[src/rtl/mem_arb_pkg.sv]
// Shared types and constants for the 1R1W memory arbiter.
// Holds the FSM state encoding, the grant identifier and the default RAM
// word-address width. Also provides a helper that expands byte enables to a bit mask.
package mem_arb_pkg;

  localparam int RAM_AW_DEFAULT = 12;

  // RMW_RD names the read half of a partial write. That half runs in the grant
  // cycle while the register still holds IDLE, so the register never holds RMW_RD.
  typedef enum logic [1:0] {
    IDLE    = 2'd0,
    RD_DATA = 2'd1,
    RMW_RD  = 2'd2,
    RMW_WR  = 2'd3
  } arb_state_t;

  typedef enum logic {
    GNT_INSTR = 1'b0,
    GNT_DATA  = 1'b1
  } gnt_t;

  // Expand a 4-bit byte enable into a 32-bit lane mask.
  function automatic logic [31:0] be_to_mask(input logic [3:0] be);
    logic [31:0] mask;
    for (int n = 0; n < 4; n++) begin
      mask[8*n +: 8] = {8{be[n]}};
    end
    return mask;
  endfunction

endpackage

[src/rtl/mem_arb_byte_merge.sv]
// Combinational byte-lane merge for read-modify-write.
// Enabled lanes are taken from new_word. Disabled lanes keep old_word.
module mem_arb_byte_merge
  import mem_arb_pkg::*;
(
  input  logic [31:0] old_word,
  input  logic [31:0] new_word,
  input  logic [3:0]  be,
  output logic [31:0] merged_word
);

  logic [31:0] lane_mask;

  assign lane_mask   = be_to_mask(be);
  assign merged_word = (old_word & ~lane_mask) | (new_word & lane_mask);

endmodule

[src/rtl/mem_arbiter_1r1w.sv]
// Single-port RAM arbiter for a CPU instruction port and a CPU data port.
// Both ports use an Avalon-style waitrequest handshake. The arbiter serialises
// requests and emulates byte-enable writes with a read-modify-write sequence.
// Optional feature: define MEM_ARB_RR_EN for round-robin grant on contention.
// Without it, the data port has fixed priority over the instruction port.
module mem_arbiter_1r1w
  import mem_arb_pkg::*;
#(
  parameter int RAM_AW = RAM_AW_DEFAULT
) (
  input  logic              clk,
  input  logic              reset,
  // instruction fetch port
  input  logic              i_read,
  input  logic [31:0]       i_address,
  output logic              i_waitrequest,
  output logic [31:0]       i_readdata,
  // data port
  input  logic              d_read,
  input  logic              d_write,
  input  logic [3:0]        d_byteenable,
  input  logic [31:0]       d_address,
  input  logic [31:0]       d_writedata,
  output logic              d_waitrequest,
  output logic [31:0]       d_readdata,
  // RAM side
  output logic [RAM_AW-1:0] ram_address,
  output logic              ram_write,
  output logic              ram_read,
  output logic [31:0]       ram_writedata,
  input  logic [31:0]       ram_readdata
);

  arb_state_t        state_q, state_d;
  gnt_t              gnt_q, gnt_d;
  logic              d_req, i_req;
  logic              grant_data;
  logic              be_full, be_none;
  logic [RAM_AW-1:0] d_word, i_word;
  logic [31:0]       merged_word;

  // The byte-offset bits and the bits above the RAM window are dropped, so addresses alias.
  logic unused_addr_bits;
  assign unused_addr_bits = ^{d_address[31:RAM_AW+2], d_address[1:0],
                              i_address[31:RAM_AW+2], i_address[1:0]};

  assign d_word  = d_address[RAM_AW+1:2];
  assign i_word  = i_address[RAM_AW+1:2];
  assign d_req   = d_read | d_write;
  assign i_req   = i_read;
  assign be_full = &d_byteenable;
  assign be_none = ~|d_byteenable;

`ifdef MEM_ARB_RR_EN
  gnt_t last_grant_q;

  // On contention, grant the port that was not granted last.
  assign grant_data = d_req && (!i_req || (last_grant_q == GNT_INSTR));

  // Record the winner of every grant made in IDLE.
  always_ff @(posedge clk) begin
    if (reset) begin
      last_grant_q <= GNT_INSTR;
    end else if ((state_q == IDLE) && (d_req || i_req)) begin
      last_grant_q <= grant_data ? GNT_DATA : GNT_INSTR;
    end
  end
`else
  // Fixed priority: the data port always wins.
  assign grant_data = d_req;
`endif

  mem_arb_byte_merge u_merge (
    .old_word    (ram_readdata),
    .new_word    (d_writedata),
    .be          (d_byteenable),
    .merged_word (merged_word)
  );

  // Next-state and output decode. Outputs are forced idle while reset is high.
  always_comb begin
    // NOTE: every output gets a default before the case, so no path can infer a latch.
    state_d       = state_q;
    gnt_d         = gnt_q;
    ram_address   = d_word;
    ram_write     = 1'b0;
    ram_read      = 1'b0;
    ram_writedata = d_writedata;
    i_waitrequest = 1'b1;
    d_waitrequest = 1'b1;
    i_readdata    = '0;
    d_readdata    = '0;

    case (state_q)
      IDLE: begin
        if (grant_data) begin
          gnt_d       = GNT_DATA;
          ram_address = d_word;
          // A simultaneous read and write is handled as a write.
          if (d_write) begin
            if (be_full) begin
              ram_write     = 1'b1;
              d_waitrequest = 1'b0;
            end else if (be_none) begin
              d_waitrequest = 1'b0;
            end else begin
              ram_read = 1'b1;
              state_d  = RMW_WR;
            end
          end else begin
            ram_read = 1'b1;
            state_d  = RD_DATA;
          end
        end else if (i_req) begin
          gnt_d       = GNT_INSTR;
          ram_address = i_word;
          ram_read    = 1'b1;
          state_d     = RD_DATA;
        end
      end

      RD_DATA: begin
        state_d = IDLE;
        if (gnt_q == GNT_DATA) begin
          ram_address   = d_word;
          d_waitrequest = 1'b0;
          d_readdata    = ram_readdata;
        end else begin
          ram_address   = i_word;
          i_waitrequest = 1'b0;
          i_readdata    = ram_readdata;
        end
      end

      RMW_WR: begin
        ram_address   = d_word;
        ram_writedata = merged_word;
        ram_write     = 1'b1;
        d_waitrequest = 1'b0;
        state_d       = IDLE;
      end

      default: begin
        state_d = IDLE;
      end
    endcase

    if (reset) begin
      ram_write     = 1'b0;
      ram_read      = 1'b0;
      i_waitrequest = 1'b1;
      d_waitrequest = 1'b1;
      i_readdata    = '0;
      d_readdata    = '0;
    end
  end

  // State and granted-port registers. Reset drops any in-flight transaction.
  always_ff @(posedge clk) begin
    // NOTE: state registers use non-blocking assignment, so every flop samples pre-edge values.
    if (reset) begin
      state_q <= IDLE;
      gnt_q   <= GNT_INSTR;
    end else begin
      state_q <= state_d;
      gnt_q   <= gnt_d;
    end
  end

`ifndef SYNTHESIS
  // The data master must not assert read and write together.
  rw_exclusive: assert property (@(posedge clk) disable iff (reset) !(d_read && d_write));
`endif

endmodule

[config.mk]
export PLATFORM = ihp-sg13g2
export DESIGN_NAME = mem_arbiter_1r1w
export DESIGN_NICKNAME = d
export VERILOG_FILES = /design/src/rtl/mem_arb_pkg.sv /design/src/rtl/mem_arb_byte_merge.sv /design/src/rtl/mem_arbiter_1r1w.sv
export SDC_FILE = /design/constraint.sdc
export NUM_CORES = 1
export LEC_CHECK = 0
export BUFFER_PORTS_ARGS = -buffer_cell sg13g2_buf_2
export CORE_ASPECT_RATIO = 1.5
export CORE_MARGIN = 22
export CORE_UTILIZATION = 33
export CTS_BUF_LIST = sg13g2_buf_4 sg13g2_buf_8 sg13g2_buf_16
export CTS_CLUSTER_SIZE = 6
export DETAILED_ROUTE_END_ITERATION = 8
export PLACE_DENSITY = 0.82
export SKIP_LAST_GASP = 1
export SLEW_MARGIN = 25
export SYNTH_ARGS = -nofsm -noshare
export SYNTH_HDL_FRONTEND = slang
export SYNTH_SLANG_ARGS = --single-unit
[constraint.sdc]
create_clock -name clk -period 1 [get_ports clk]
set_input_delay 0.15 -clock clk [delete_from_list [all_inputs] [get_ports clk]]
set_output_delay 0.15 -clock clk [all_outputs]
set_load 0.03 [all_outputs]
[ihp-sg13g2_excerpts/config.mk]
# Excerpt of ihp-sg13g2/config.mk
# A value set with ?= is a default, which the design's own settings replace.
export DONT_USE_CELLS += \
sg13g2_lgcp_1 \
sg13g2_sighold \
sg13g2_slgcp_1 \
sg13g2_dfrbp_2
export MIN_ROUTING_LAYER    ?= Metal2
export MAX_ROUTING_LAYER    ?= Metal5
[ihp-sg13g2_excerpts/tech.lef]
# Excerpt of ihp-sg13g2/lef/sg13g2_tech.lef
LAYER Metal2
  TYPE ROUTING ;
  DIRECTION VERTICAL ;
  PITCH 0.48 ;
  WIDTH 0.20 ;
END Metal2
LAYER Metal3
  TYPE ROUTING ;
  DIRECTION HORIZONTAL ;
  PITCH 0.42 ;
  WIDTH 0.20 ;
END Metal3
LAYER Metal4
  TYPE ROUTING ;
  DIRECTION VERTICAL ;
  PITCH 0.48 ;
  WIDTH 0.20 ;
END Metal4
LAYER Metal5
  TYPE ROUTING ;
  DIRECTION HORIZONTAL ;
  PITCH 0.42 ;
  WIDTH 0.20 ;
END Metal5
# Excerpt of ihp-sg13g2/lef/sg13g2_stdcell.lef
SITE CoreSite
  CLASS CORE ;
  SIZE 0.48 BY 3.78 ;
END CoreSite
[ihp-sg13g2_excerpts/setRC.tcl]
# Excerpt of ihp-sg13g2/setRC.tcl
# kohm/um and pF/um, for estimates until the routed wires are extracted.
set_layer_rc -layer Metal2 -resistance 2.53519E-03 -capacitance 1.69121E-04
set_layer_rc -layer Metal3 -resistance 1.54329E-03 -capacitance 1.82832E-04
set_layer_rc -layer Metal4 -resistance 6.31424E-04 -capacitance 1.66454E-04
set_layer_rc -layer Metal5 -resistance 6.84051E-04 -capacitance 8.57431E-05
set_wire_rc -signal -resistance 2.07259E-03 -capacitance 1.73072E-04
set_wire_rc -clock -resistance 2.48603E-03 -capacitance 1.44812E-04
[ihp-sg13g2_excerpts/cells.lib]
/* An excerpt, not the whole library; the values are those that the flow read. It holds, for a
   selection of cell families, the type with the most instances after synthesis (run 1). It also
   covers part of the worst setup path after synthesis (run 1). Some of that path's arcs have their
   delay table, with only the index points near the path's slews and loads. The other tables are
   samples, cut to their first index points. Everything else is left out. */
/* ihp-sg13g2/lib/sg13g2_stdcell_typ_1p20V_25C.lib */
library (sg13g2_stdcell_typ_1p20V_25C) {
  delay_model : table_lookup;
  capacitive_load_unit (1,pf);
  leakage_power_unit : "1pW";
  time_unit : "1ns";
  voltage_unit : "1V";
  nom_temperature : 25;
  nom_voltage : 1.2;
  operating_conditions (sg13g2_stdcell_typ_1p20V_25C) {
    process : 1;
    temperature : 25;
    voltage : 1.2;
  }
  power_lut_template (POWER_7x7ds1) {
    variable_1 : input_transition_time;
    variable_2 : total_output_net_capacitance;
  }
  lu_table_template (TIMING_DELAY_7x7ds1) {
    variable_1 : input_net_transition;
    variable_2 : total_output_net_capacitance;
  }
  cell (sg13g2_and2_1) {
    area : 9.072;
    cell_leakage_power : 137.61;
    pin (X) {
      direction : "output";
      function : "(A*B)";
      timing () {
        related_pin : "B";
        timing_sense : positive_unate;
        timing_type : combinational;
        cell_rise (TIMING_DELAY_7x7ds1) {
          index_1 ("0.0186, 0.0966, 0.174");
          index_2 ("0.001, 0.0234, 0.039, 0.0648");
          values ( \
            "0.0708644, 0.139707, 0.183297, 0.254913", \
            "0.101782, 0.171414, 0.21506, 0.286705", \
            "0.12286, 0.19369, 0.237393, 0.309169" \
          );
        }
      }
      internal_power () {
        related_pin : "B";
        rise_power (POWER_7x7ds1) {
          index_1 ("0.0186, 0.0966");
          index_2 ("0.001, 0.0234, 0.039");
          values ( \
            "0.00794628, 0.00835555, 0.00835794", \
            "0.00769558, 0.00806195, 0.00815991" \
          );
        }
      }
    }
    pin (A) {
      direction : "input";
      capacitance : 0.00254256;
    }
    pin (B) {
      direction : "input";
      capacitance : 0.00253612;
    }
  }
  cell (sg13g2_buf_8) {
    area : 23.5872;
    pin (X) {
      direction : "output";
      function : "A";
      timing () {
        related_pin : "A";
        timing_sense : positive_unate;
        timing_type : combinational;
        cell_rise (TIMING_DELAY_7x7ds1) {
          index_1 ("0.0186, 0.0966, 0.174, 0.3294");
          index_2 ("0.001, 0.1872");
          values ( \
            "0.0558704, 0.128711", \
            "0.0936785, 0.167695", \
            "0.118276, 0.194256", \
            "0.153844, 0.234287" \
          );
        }
      }
    }
    pin (A) {
      direction : "input";
      capacitance : 0.00856578;
    }
  }
  cell (sg13g2_dfrbpq_1) {
    area : 48.9888;
    pin (Q) {
      direction : "output";
      function : "IQ";
      timing () {
        related_pin : "CLK";
        timing_sense : non_unate;
        timing_type : rising_edge;
        cell_rise (TIMING_DELAY_7x7ds1) {
          index_1 ("0.0186, 0.0966, 0.174");
          index_2 ("0.001, 0.0234");
          values ( \
            "0.156312, 0.221556", \
            "0.193883, 0.259702", \
            "0.219552, 0.28525" \
          );
        }
      }
    }
    pin (CLK) {
      direction : "input";
      capacitance : 0.00276968;
    }
    pin (D) {
      direction : "input";
      capacitance : 0.00141962;
    }
    pin (RESET_B) {
      direction : "input";
      capacitance : 0.00508666;
    }
    ff (IQ,IQN) {
      clear : "RESET_B'";
      clocked_on : "CLK";
      next_state : "D";
    }
  }
  cell (sg13g2_inv_1) {
    area : 5.4432;
    cell_leakage_power : 63.0032;
    pin (Y) {
      direction : "output";
      function : "!(A)";
    }
    pin (A) {
      direction : "input";
      capacitance : 0.00286745;
    }
  }
  cell (sg13g2_mux2_1) {
    area : 18.144;
    cell_leakage_power : 246.339;
    pin (X) {
      direction : "output";
      function : "(!S*A0)+(S*A1)";
    }
    pin (A0) {
      direction : "input";
      capacitance : 0.00278055;
    }
    pin (A1) {
      direction : "input";
      capacitance : 0.00288461;
    }
    pin (S) {
      direction : "input";
      capacitance : 0.00505031;
    }
  }
  cell (sg13g2_nand2b_2) {
    area : 14.5152;
    pin (Y) {
      direction : "output";
      function : "!(!A_N*B)";
      timing () {
        related_pin : "B";
        timing_sense : negative_unate;
        timing_type : combinational;
        cell_fall (TIMING_DELAY_7x7ds1) {
          index_1 ("0.0186, 0.0966");
          index_2 ("0.001, 0.0468, 0.078");
          values ( \
            "0.0274965, 0.129096, 0.195818", \
            "0.0485484, 0.170376, 0.237851" \
          );
        }
      }
    }
    pin (A_N) {
      direction : "input";
      capacitance : 0.00219968;
    }
    pin (B) {
      direction : "input";
      capacitance : 0.00561566;
    }
  }
  cell (sg13g2_nor3_2) {
    area : 16.3296;
    pin (Y) {
      direction : "output";
      function : "!(A+B+C)";
      timing () {
        related_pin : "C";
        timing_sense : negative_unate;
        timing_type : combinational;
        cell_rise (TIMING_DELAY_7x7ds1) {
          index_1 ("0.0186, 0.0966, 0.174");
          index_2 ("0.001, 0.0468");
          values ( \
            "0.0462979, 0.253526", \
            "0.0695274, 0.282839", \
            "0.0837911, 0.313448" \
          );
        }
      }
    }
    pin (A) {
      direction : "input";
      capacitance : 0.00575969;
    }
    pin (B) {
      direction : "input";
      capacitance : 0.0057518;
    }
    pin (C) {
      direction : "input";
      capacitance : 0.00557185;
    }
  }
}
# == After elaboration in Yosys (flattened, before gate mapping) ==
# Index checks and enable logic that the tools add are counted.
# classes
eq_ne,4
muxes,37
n_bitwise,6
n_reduce_logical,7
# op_table
op,count
$mux 32,7
$and 32x32->32,2
$mux 12,3
$not 32->32,1
$or 32x32->32,1
$pmux 12 s2,1
$mux 1,19
$mux 2,5
$reduce_and 4->1,1
$reduce_or 4->1,1
$ne 3x2->1 const B,1
$ne 3x3->1 const B,1
$pmux 1 s3,1
$reduce_and 3->1,1
$eq 2x1->1 const B,1
$eq 2x2->1 const B,1
$logic_not 2->1,1
$pmux 1 s2,1
$reduce_and 2->1,1
$reduce_bool 2->1,1
$reduce_or 2->1,1
$not 1->1,1
$or 1x1->1,1
# word_totals
register_bits,3
input_bits,137
output_inout_bits,112
word_cells,56

# == Longest topological paths before layout ==
# Gate-level depths: netlist (run 1).
# depth
depth_word,7
depth_mapped,5
ltp_nobuf,3

# == Cells and area by module ==
# From an unflattened synthesis (run 1), not the netlist that was laid out.
# unflattened
cells_unflattened,256
area_unflattened_um2,3408.8
# by_module_without_submodules
mod,instances,cells_each,area_each_um2,seq_area_each_um2
mem_arbiter_1r1w,1,220,2646.8,147.0
mem_arb_byte_merge,1,36,762.0,0.0

# == Worst setup path before layout (run 1) ==
# Ideal clock, no wire load.
# synth_timing
kind,register to output
start,register state_q[0]
end,output i_readdata[22]
arrival_time_ns,0.823
required_ns,0.850
setup_slack_ns,0.027
path_stages_with_launch,6
path_buffers,2
cell_sequence,dfrbpq_1 -> buf_8 -> nand2b_2 -> nor3_2 -> buf_8 -> and2_1
# synth_between
elab_chain_cells,3
# synth_lines
item,line_no,source
"start, declared",mem_arbiter_1r1w.sv:34,"arb_state_t state_q, state_d;"
"start signal, assigned",mem_arbiter_1r1w.sv:165,state_q <= state_d;
$eq 2x1->1,mem_arbiter_1r1w.sv:94,case (state_q)
$mux 32,mem_arbiter_1r1w.sv:94,
$mux 32,mem_arbiter_1r1w.sv:148,if (reset) begin
"end, declared",mem_arbiter_1r1w.sv:17,"output logic [31:0] i_readdata,"
# Every way passes these cells.

# == Worst setup path in the final report (run 1) ==
# layout_timing
start,register state_q[0]
end,output i_readdata[7]
# The elaborated chain is that of the path after synthesis.

# == Use of the excerpt's cells after synthesis (run 1) ==
# synth_cell_usage
cell,count,total_area_um2
and2_1,64,580.6
mux2_1,32,580.6
inv_1,16,87.1
buf_8,7,165.1
dfrbpq_1,3,147.0
nor3_2,2,32.7
nand2b_2,1,14.5
other types (20),96,1022.9
total,221,2630.4

# == Worst setup path after synthesis (run 1), arc by arc ==
# Ideal clock, no wire load.
# synth_launch
kind,register to output
launch_clock_arrival_ns,0.0000
# synth_path_arcs
cell,arc,edges,input_slew_ns,fanout,load_pF,arc_delay_ns,out_arrival_ns
dfrbpq_1,CLK -> Q,rise -> rise,0.0000,1,0.0087,0.1698,0.1698
buf_8,A -> X,rise -> rise,0.0467,10,0.0362,0.0834,0.2531
nand2b_2,B -> Y,rise -> fall,0.0326,2,0.0108,0.0538,0.3069
nor3_2,C -> Y,fall -> rise,0.0474,6,0.0339,0.2053,0.5123
buf_8,A -> X,rise -> rise,0.2446,10,0.0262,0.1450,0.6573
and2_1,B -> X,rise -> rise,0.0369,1,0.0300,0.1656,0.8229
# synth_path_end
arrival_time_ns,0.8229
required_ns,0.8500
setup_slack_ns,0.0271

==> summary.md, run 1 <==
| Metric | Value |
|---|---|
| Unrepaired setup endpoints after global routing | yes |
| # IOs | between 200 and 250 |
| Max IR drop VDD | 2.06 mV |
| Power density over cell area | approximately 240 mW/mm2 |
| Die Span X | approximately 120 um |
| DP HPWL | between 10 and 15 mm |
| Worst skew pair latency | 0.15 ns |
| Hold_buf cts | 0 |
| Gr usage total | 10.9% |
| Fraction of layout cells with a size suffix above 1 | between 60 and 70% |
| 1st-iter DRT viols | roughly 190 |
| Initial antenna violation count | 0 |
| Die Y-Extent | around 150 um |
| CP Capture Type | output port |
| Syn avg cell area | between 10 and 15 um2 |
| Placeable Area | about 0.0077 mm2 |
| TritonRoute pass-1 iters | 4 |
| R2r startpoint | state_q[0] |
| Final hold vios | 0 |
| Vias in the first global route | about 2,500 |
| Final WS setup | -0.150 ns |
| CTS tree | done |
| Slew Limit Headroom | between 90 and 100% |
| # port buffers | around 210 |
| Outcome | complete, but fails checks |
| Layout overhead on the synthesized area | 145% |
| Largest net degree at the start of global routing | 9 |
| Post-DRT Antenna Nets | 0 |
| Max frequency | 870 MHz |
| Final hold slack | 0.219 ns |
| Post-DR vias/cell | between 5 and 6 |
| Final setup fails | ~110 |
| H-tree depth | 1 |
| Clock Skews | between 0.0002 and 0.00025 ns |
| RD Place Congestion | around 0.68 |
| Tap cell count | 0 |
| Die area | ~0.018 mm2 |
| Tcrit/Tclk final | 115% |
| Longest Clk Path Bufs | 2 |
| Starting Density | 34.3% |
| Hold WC Path Type | input port to register |
| CP Data Required Time | 0.85 ns |
| Worst Setup Path Type | register to output port |
| Max_cap viols | 0 |
| Root buffer cell | buf_4 |
| Mapped Cells | 221 |
| Failing checks | setup timing |
| Clock transition at path regs | 0.03 ns |
| Post-synthesis sequential area ratio | around 5.6% |
| Synth Warn # | 1 |
| WL/cell | about 34 um |
| Setup slack at placement | -0.0816 ns |
| CP max FO | 8 |
| Max Slew Vio Count | 0 |
| Crit path from | state_q[0] |
| Routed wire length | approximately 16 mm |
| Register bit count reported by yosys | 3 |
| Post-Syn Area | ~0.0026 mm2 |
| Tightest Pin Transition | about 0.12 ns |
| Yosys cell types | 27 |
| Pleak | 188 nW |
| Cell row count | 28 |
| Max-fanout violation count | 0 |
| Vias | approximately 2,700 |
| Sink Count | 3 |
| Fin util | about 84% |
| TritonCTS Buffers | 3 |
| Fin nets | roughly 600 |
| Antenna cell count | 0 |
| First-pass GRT wire length | around 21 mm |
| Drt drc | 0 |
| Crit path launch type | register |
| Min Tclk post-route | between 1 and 1.5 ns |
| Hold_sp | i_read |
| Total grt overflow | 0 |
| CP arrival | 1.00 ns |
| Fill count | around 250 |
[cells by family (layout without fill, tap and decap cells)]
kind of cell | after synthesis | in the layout | synth area share, %
AO/OA/AOI/OAI | 31 | 31 | 14.5
buffers and inverters | 33 | 285 | 12.6
flip-flops | 3 | 3 | 5.59
other | 1 | 3 | 0.276
AND/OR/NAND/NOR | 121 | 121 | 44.9
multiplexers | 32 | 32 | 22.1
[per-stage QoR]
step / power [mW] / instance area (um2) / instances / setup TNS, ns
final: 1.55 / 6460 / 475 / -12.22
after global routing: 1.62 / 6460 / 475 / -18.84
after CTS: 1.44 / 5910 / 470 / -13.38
after detailed placement: 1.12 / 4890 / 459 / -4.17
after global placement: 1.10 / 4890 / 459 / -2.14
after floorplan: 0.694 / 2650 / 223 / 0
[worst max-delay path: stages (launching register included)]
cell and delay (ns):
dfrbpq_2 0.23, nand2b_2 0.08, nor3_2 0.12, buf_2 0.13
buf_8 0.08, and2_1 0.11, buf_8 0.10
[state kept, by name, indices dropped and copies added (netlist names)]
register / count
gnt_q: 1
state_q: 2
[cells in the mapped netlist]
| cell type | count | area (um2) |
|---|---|---|
| buf_2 | 4 | 36.3 |
| a221oi_1 | 14 | 203 |
| a21oi_1 | 3 | 27.2 |
| and4_1 | 1 | 14.5 |
| inv_1 | 16 | 87.1 |
| and2_1 | 64 | 581 |
| nor2_2 | 5 | 54.4 |
| nor2b_2 | 1 | 12.7 |
| nand3b_1 | 12 | 152 |
| buf_1 | 6 | 43.5 |
| buf_8 | 7 | 165 |
| or3_1 | 1 | 12.7 |
| o21ai_1 | 1 | 9.07 |
| a22oi_1 | 12 | 130 |
| nand2b_1 | 1 | 9.07 |
| nor2_1 | 3 | 21.8 |
| a21o_1 | 1 | 12.7 |
| nor2b_1 | 14 | 127 |
| mux2_1 | 32 | 581 |
| nor4_1 | 1 | 10.9 |
| or2_1 | 1 | 9.07 |
| tiehi | 1 | 7.26 |
| nor3_2 | 2 | 32.7 |
| dfrbpq_1 | 3 | 147 |
| nand2b_2 | 1 | 14.5 |
| nand2_2 | 1 | 10.9 |
| nand3_1 | 13 | 118 |
[layout by cell type, fill, tap and decap left out, types with 13 or more instances in the layout]
master	synthesis	layout
buf_1	6	18
and2_2	0	17
buf_2	4	121
buf_4	0	39
nand3_1	13	13
mux2_1	32	32
buf_8	7	87
a221oi_1	14	14
inv_1	16	15
and2_1	64	47
[report_power, final]
| part | total, mW | internal, mW | switching (mW) |
|---|---|---|---|
| Sequential | 0.189 | 0.179 | 0.00975 |
| Combinational | 1.21 | 0.626 | 0.580 |
| Clock | 0.150 | 0.112 | 0.0383 |
| Total | 1.55 | 0.917 | 0.628 |
[cell type report]
type | count | area (um2) | share of cell area, %
Multi-Input combinational cell | 184 | 2200 | 34.1
Clock inverter | 1 | 5.44 | 0.0843
Timing Repair Buffer | 265 | 3940 | 61.0
Tie cell | 3 | 21.8 | 0.337
Inverter | 16 | 94.3 | 1.46
Sequential cell | 3 | 152 | 2.36
Clock buffer | 3 | 43.5 | 0.675
[worst paths after layout]
path	cells after the start	slack [ns]	to
setup / recovery	6	-0.15	i_readdata[7]
hold reg to reg	4	0.49	gnt_q
setup reg to reg	6	0.07	state_q[0]
hold / removal	3	0.22	state_q[0]
[routing by layer]
layer	routed length (um)	GRT usage, %	share of wire, %
Metal2	8670	29.2	53
Metal3	6850	15.7	42
Metal4	845	0.451	5.2
Metal5	0	0	0
[timing repair]
item,4_1_cts,5_1_grt
endpoints found under the setup margin,112,113
setup buffers,7,5
gates resized for setup,139,78
pin swaps,40,31
Note: power is estimated with default switching activity, not from simulation.
==> run 2: changes to the inputs <==
--- a/config.mk
+++ b/config.mk
@@ -12,7 +12,8 @@
 export CTS_BUF_LIST = sg13g2_buf_4 sg13g2_buf_8 sg13g2_buf_16
 export CTS_CLUSTER_SIZE = 6
 export DETAILED_ROUTE_END_ITERATION = 8
-export PLACE_DENSITY = 0.82
+export PLACE_DENSITY = 0.89
+export SETUP_SLACK_MARGIN = 0.3
 export SKIP_LAST_GASP = 1
 export SLEW_MARGIN = 25
 export SYNTH_ARGS = -nofsm -noshare
==> run 2 against run 1 <==
Effect of this change: the flow still finishes with violations (setup timing); sequential share of layout area shrank 0.20 points; flip-flop and latch count did not move; largest power group unchanged; power rose by 11%; register-to-register slack worse by 0.05 ns; setup slack worse by 0.096 ns; sequential power is essentially flat.
==> summary.md, run 2 (synthesis results as in run 1) <==
| Metric | Value |
|---|---|
| Outcome | complete, but fails checks |
| Failing checks | setup timing |
| Post-DRT Antenna Nets | 0 (unchanged) |
| Sink Count | 3 (unchanged) |
| CP Data Required Time | 0.85 ns (about the same) |
| Critical Path Slowest Stage Cell | dfrbpq_2 |
| Slew Limit Headroom | 91.9% (-3.2 points) |
| Placed inst area | 0.00505 mm2 (+3.3%) |
| Cell row count | 28 (unchanged) |
| Post-DR vias/cell | 6.11 (+6.5%) |
| Fraction of layout cells with a size suffix above 1 | 76.4% (+16 points) |
| Most common cell after layout, fill and taps aside | buf_2 |
| Worst skew pair latency | 0.16 ns (about the same) |
| Depth of the worst hold-timing path | 3 (unchanged) |
| Hold_buf cts | 0 (unchanged) |
| Top flop regs | state_q: 2 flops, gnt_q: 1 flops |
| Root buffer cell | buf_4 |
| Worst Setup Path Type | register to output port |
| R2r startpoint | state_q[0] |
| Clock transition at path regs | 0.03 ns (about the same) |
| RD Place Congestion | 0.643 (-6.1%) |
| R2r endpoint | gnt_q |
| Crit path launch type | register |
| CTS tree | done |
| Most frequent CP cell | buf_8 |
| Power Total | 1.71 mW (+11%) |
| Final WS setup | -0.246 ns (-0.0963 ns) |
| First-pass GRT wire length | 24.1 mm (+16%) |
| Final setup fails | 112 (unchanged) |
| Longest Clk Path Bufs | 2 (unchanged) |
| Starting Density | 34.3% (unchanged) |
| Power density over cell area | 246 mW/mm2 (+2.8%) |
| # port buffers | 208 (unchanged) |
| Die Span X | 117 um (unchanged) |
| 1st-iter DRT viols | 323 (+66%) |
| Max_cap viols | 0 (unchanged) |
| # IOs | 249 (unchanged) |
| Buf+Inv Stages, Crit Path | 3 (unchanged) |
| Drt drc | 0 (unchanged) |
| Fin nets | 617 (+0.65%) |
| Tightest Pin Transition | 0.204 ns (+0.0791 ns) |
| TritonCTS Buffers | 3 (unchanged) |
| Antenna cell count | 0 (unchanged) |
| Unrepaired setup endpoints after global routing | yes |
| Design Area, Final | 0.00696 mm2 (+7.8%) |
| Crit-path max cell delay | 0.23 ns (about the same) |
| Worst path depth | 6 (unchanged) |
| Routed wire length | 18.7 mm (+14%) |
| Pleak | 177 nW (-6.2%) |
| Max frequency | 802 MHz (-7.7%) |
| Hold Path Sink | state_q[0] |
| Min Tclk post-route | 1.25 ns (+0.0964 ns) |
| Reg2reg setup slack | 0.02 ns (-0.05 ns) |
| H-tree depth | 1 (unchanged) |
| Final hold vios | 0 (unchanged) |
| DP HPWL | 12.3 mm (+4.6%) |
| CP cell instances | nand2b_2, nor3_2, buf_8, buf_1, and2_2, buf_8 |
| Hold_sp | i_read |
| Max reg flops | 2 (unchanged) |
| Placeable Area | 0.00767 mm2 (unchanged) |
| Tap cell count | 0 (unchanged) |
| Largest net degree at the start of global routing | 9 (unchanged) |
| Vias | 2,929 (+7.4%) |
| Die area | 0.0179 mm2 (unchanged) |
| Gr usage total | 12.7% (+1.9 points) |
| Initial antenna violation count | 0 (unchanged) |
| TritonRoute pass-1 iters | 5 (+1) |
| CP arrival | 1.10 ns (+0.10 ns) |
| Tcrit/Tclk final | 125% (+9.6 points) |
| Total grt overflow | 0 (unchanged) |
| Worst path top cell family by delay | simple AND/OR/NAND/NOR gates |
| Max Slew Vio Count | 0 (unchanged) |
| Biggest register | state_q |
| Max-fanout violation count | 0 (unchanged) |
| Die Y-Extent | 153 um (unchanged) |
| Vias in the first global route | 2,697 (+6.6%) |
| Hold WC Path Type | input port to register |
| Layout overhead on the synthesized area | 164% |
| Cells on worst reg2reg path | 7 (+1) |
| CP max FO | 8 (unchanged) |
| CP Capture Type | output port |
| Clock Skews | 0.00115 ns (+0.000900 ns) |
| Commonest cells after routing, fill and taps aside | buf_2, buf_8, and2_2 |
| WL/cell | 39.0 um (+13%) |
| Max IR drop VDD | 3.14 mV (+53%) |
## run 2: changes by cell type in the layout (fill, tap and decap cells not counted), sizes merged
cell,before,now
buf,268,272
## run 2: metal layers
metal	share of wire [%]	vias up	wire, um	GRT usage (%)
Metal2	53	1429	9930	36.0
Metal5	0.19	-	36	0
Metal3	37	211	6860	16.4
Metal1	-	1285	-	-
Metal4	9.9	4	1850	1.38
## run 2: worst min-delay path, cell delays in order
cell and delay (ns):
buf_2 0.07, inv_1 0.05, a221oi_1 0.07
## run 2: worst max path at each step
stage,slack (ns),to,from
global route,-0.30,d_readdata[18],state_q[0]
CTS,-0.19,d_readdata[10],state_q[0]
floorplan,0.04,i_readdata[22],state_q[0]
finish,-0.25,d_readdata[18],state_q[0]
global placement,-0.08,d_readdata[6],reset
detailed placement,-0.09,d_readdata[22],state_q[0]
## run 2: report_power, final
| part | internal [mW] | switching, mW | total [mW] |
|---|---|---|---|
| combinational | 0.728 | 0.632 | 1.36 |
| clock | 0.112 | 0.0505 | 0.162 |
| sequential | 0.178 | 0.0108 | 0.189 |
## run 2: repair_timing
action,in CTS,in global routing
setup endpoints to repair,115,115
hold endpoints to repair,0,0
gates resized for setup,204,26
pin swaps,13,14
setup buffers,10,5
## run 2: cell type report
| type | instances | area, um2 |
|---|---|---|
| inverter | 16 | 99.8 |
| sequential | 3 | 151 |
| clock inverter | 1 | 5.44 |
| fill | 200 | 715 |
| tie | 3 | 21.8 |
| timing repair buffer | 269 | 4300 |
| clock buffer | 3 | 43.5 |
| multi-input combinational | 184 | 2340 |
## run 2: metrics by stage
step | TNS (ns) | cells | hold slack (ns) | utilization [%] | setup WS, ns
CTS | -14.66 | 474 | 0.210 | 86.6 | -0.195
finish | -20.31 | 479 | 0.219 | 90.7 | -0.246
global placement | -2.72 | 460 | 0.366 | 65.8 | -0.0796
floorplan | 0 | 223 | 0.203 | - | 0.0361
detailed placement | -3.99 | 460 | 0.371 | 65.8 | -0.0900
global route | -25.22 | 479 | 0.240 | 90.7 | -0.296
==> run 3: changes to the inputs <==
--- a/config.mk
+++ b/config.mk
@@ -6,13 +6,16 @@
 export NUM_CORES = 1
 export LEC_CHECK = 0
 export BUFFER_PORTS_ARGS = -buffer_cell sg13g2_buf_2
+export CELL_PAD_IN_SITES_DETAIL_PLACEMENT = 1
+export CELL_PAD_IN_SITES_GLOBAL_PLACEMENT = 2
 export CORE_ASPECT_RATIO = 1.5
 export CORE_MARGIN = 22
-export CORE_UTILIZATION = 33
+export CORE_UTILIZATION = 14
 export CTS_BUF_LIST = sg13g2_buf_4 sg13g2_buf_8 sg13g2_buf_16
+export CTS_CLUSTER_DIAMETER = 100
 export CTS_CLUSTER_SIZE = 6
 export DETAILED_ROUTE_END_ITERATION = 8
-export PLACE_DENSITY = 0.89
+export PLACE_DENSITY = 0.87
 export SETUP_SLACK_MARGIN = 0.3
 export SKIP_LAST_GASP = 1
 export SLEW_MARGIN = 25
==> constraint.sdc (replaced) <==
create_clock -name clk -period 1.4 [get_ports clk]
set_input_delay 0.21 -clock clk [delete_from_list [all_inputs] [get_ports clk]]
set_output_delay 0.21 -clock clk [all_outputs]
set_load 0.03 [all_outputs]
==> run 3 against run 2 <==
Effect of this change: the run now ends clean; first-iteration DRC count shrank 68%; setup slack improved by 0.40 ns; wire length fell by 3.7%; sequential share of layout area increased by 0.13 points; via count fell by 14%; non-clock buffer count down 1; hold slack better by 0.032 ns; flip-flop and latch count unchanged.
==> summary.md, run 3 (synthesis results as in run 1) <==
| Metric | Value |
|---|---|
| Vias in the first global route | 2,702 (+0.19%) |
| Max reg flops | 2 (unchanged) |
| Slew Limit Headroom | 93.2% (+1.3 points) |
| Clock transition at path regs | 0.02 ns (about the same) |
| Tap cell count | 0 (unchanged) |
| Die Y-Extent | 212 um (+38%) |
| Max IR drop VDD | 1.75 mV (-44%) |
| Metal2 WL | 9.30 mm (-6.3%) |
| TritonCTS Buffers | 3 (unchanged) |
| Placed inst area | 0.00456 mm2 (-9.7%) |
| Final hold vios | 0 (unchanged) |
| Worst Setup Path Type | input port to output port |
| Max-fanout violation count | 0 (unchanged) |
| Biggest register | state_q |
| Part of the power in registers | 11.1% (about the same) |
| Metal4 Wirelength | 232 um (-87%) |
| Gr usage total | 6.69% (-6.1 points) |
| Clock Skews | 0.00194 ns (+0.000792 ns) |
| Total grt overflow | 0 (unchanged) |
| Design Area, Final | 0.00664 mm2 (-4.5%) |
| Depth of the worst hold-timing path | 2 (-1) |
| Fin util | 35.7% (-55 points) |
| Commonest cells after routing, fill and taps aside | buf_2, buf_8, and2_1 |
| Longest Clk Path Bufs | 2 (unchanged) |
| Tightest Pin Transition | 0.171 ns (-0.0332 ns) |
| RD Place Congestion | 0.628 (-2.3%) |
| Post-DR vias/cell | 5.29 (-14%) |
| Post-DRT Antenna Nets | 0 (unchanged) |
| Hold Path Sink | gnt_q |
| # IOs | 249 (unchanged) |
| Drt drc | 0 (unchanged) |
| Reg2reg setup slack | 0.49 ns (+0.47 ns) |
| Unrepaired setup endpoints after global routing | yes |
| Fill count | 1,355 (+580%) |
| Pleak | 796 nW (+350%) |
| CP max FO | 6 (-2) |
| Initial antenna violation count | 0 (unchanged) |
| Die Span X | 156 um (+33%) |
| Cells on worst reg2reg path | 6 (-1) |
| DP HPWL | 14.2 mm (+16%) |
| First-pass GRT wire length | 23.6 mm (-1.9%) |
| WL/cell | 37.6 um (-3.5%) |
| CP Data Required Time | 1.19 ns (+0.34 ns) |
| Min Tclk post-route | between 1 and 1.5 ns |
| Storage element area | 152 um2 (+1.2%) |
| Final setup fails | 0 (-100%) |
| Switching share of power | 39.2% (-1.3 points) |
| Routed wire length | 18.0 mm (-3.7%) |
| Fin nets | 616 (-0.16%) |
| Layout overhead on the synthesized area | 153% |
| CP arrival | 1.04 ns (-0.06 ns) |
| CP Capture Type | output port |
| Max frequency | approximately 800 MHz |
| H-tree depth | 1 (unchanged) |
| Die area | 0.0330 mm2 (+84%) |
| Internal | 744 uW (-27%) |
| Vias | 2,528 (-14%) |
| Clock power frac | 16.6% (+7.1 points) |
| Outcome | completed |
| Max_cap viols | 0 (unchanged) |
| TNS Setup | 0 ns (+20.31 ns) |
| Sink Count | 3 (unchanged) |
| Fraction of layout cells with a size suffix above 1 | 60.3% (-16 points) |
| # port buffers | 208 (unchanged) |
| Power density over cell area | 184 mW/mm2 (-25%) |
| Psw | 480 uW (-31%) |
| R2r endpoint | state_q[0] |
| Tcrit/Tclk final | between 80% and 90% |
| Multi-input logic area | 0.00220 mm2 (-5.7%) |
| Highest routed layer | Metal4 |
| Hold_sp | reset |
| Starting Density | 14.1% (-20 points) |
| Crit path launch type | input port |
| Top flop regs | state_q: 2 flops, gnt_q: 1 flops |
| Antenna cell count | 0 (unchanged) |
| Most common cell after layout, fill and taps aside | buf_2 |
| TritonRoute pass-1 iters | 4 (-1) |
| Max Slew Vio Count | 0 (unchanged) |
| CTS tree | done |
| Root buffer cell | buf_8 |
| 1st-iter DRT viols | 104 (-68%) |
| Worst skew pair latency | 0.12 ns (-0.04 ns) |
| Logic pwr share | 72.3% (-7.2 points) |
| Cell row count | 44 (+57%) |
| Final hold slack | 0.251 ns (+0.0322 ns) |
| Metal3 Wirelength | 8.45 mm (+23%) |
| Hold_buf cts | 0 (unchanged) |
| Placeable Area | 0.0186 mm2 (+140%) |
| Largest net degree at the start of global routing | 9 (unchanged) |
| Hold WC Path Type | input port to register |
| R2r startpoint | state_q[0] |
[run 3: worst max-delay path, stage by stage]
cell and delay (ns):
buf_2 0.09, nand2b_2 0.13, nor3_2 0.14, buf_8 0.14
buf_8 0.09, and2_1 0.13, buf_8 0.10
[run 3: power by group through the flow]
stage	logic, mW	clock network [mW]	registers (mW)
after floorplan	0.366	0	0.130
after global placement	0.634	0	0.135
after detailed placement	0.647	0	0.135
after CTS	0.810	0.205	0.136
after global routing	0.936	0.214	0.137
final	0.886	0.203	0.136
[run 3: layer usage]
metal   up-vias  global-route usage [%]
Metal5        -                       0
Metal4        0                  0.0414
Metal3       38                    10.9
Metal2     1205                    16.5
Metal1     1285                       -
[run 3: repair_timing]
action | CTS | global route
setup buffers | 20 | 7
setup endpoints to repair | 112 | 112
resized for setup | 194 | 69
gates cloned | 0 | 0
pin swaps | 48 | 30
[run 3: layout make-up]
cell class | count | area share (%)
sequential | 3 | 2.29
timing repair buffer | 268 | 61.5
clock buffer | 3 | 1.06
tie | 3 | 0.328
multi-input combinational | 184 | 33.2
clock inverter | 1 | 0.0819
inverter | 16 | 1.53
[run 3: worst max-delay path by stage]
stage                     startpoint        endpoint  slack, ns  cells after the start
after detailed placement       reset   i_readdata[7]       0.02                      6
after global placement         reset  d_readdata[29]       0.02                      6
after floorplan                reset  i_readdata[22]       0.37                      4
after CTS                 state_q[0]  d_readdata[28]       0.19                      6
after global routing      state_q[0]  i_readdata[16]        0.1                      6
final                          reset  i_readdata[16]       0.15                      7
[run 3: stage by stage]
stage                     total power, mW  setup slack, ns  std cells
after CTS                            1.15            0.193        471
final                                1.22            0.150        478
after global routing                 1.29           0.0960        478
after floorplan                     0.496            0.367        223
after global placement              0.769           0.0163        447
after detailed placement            0.782           0.0221        447
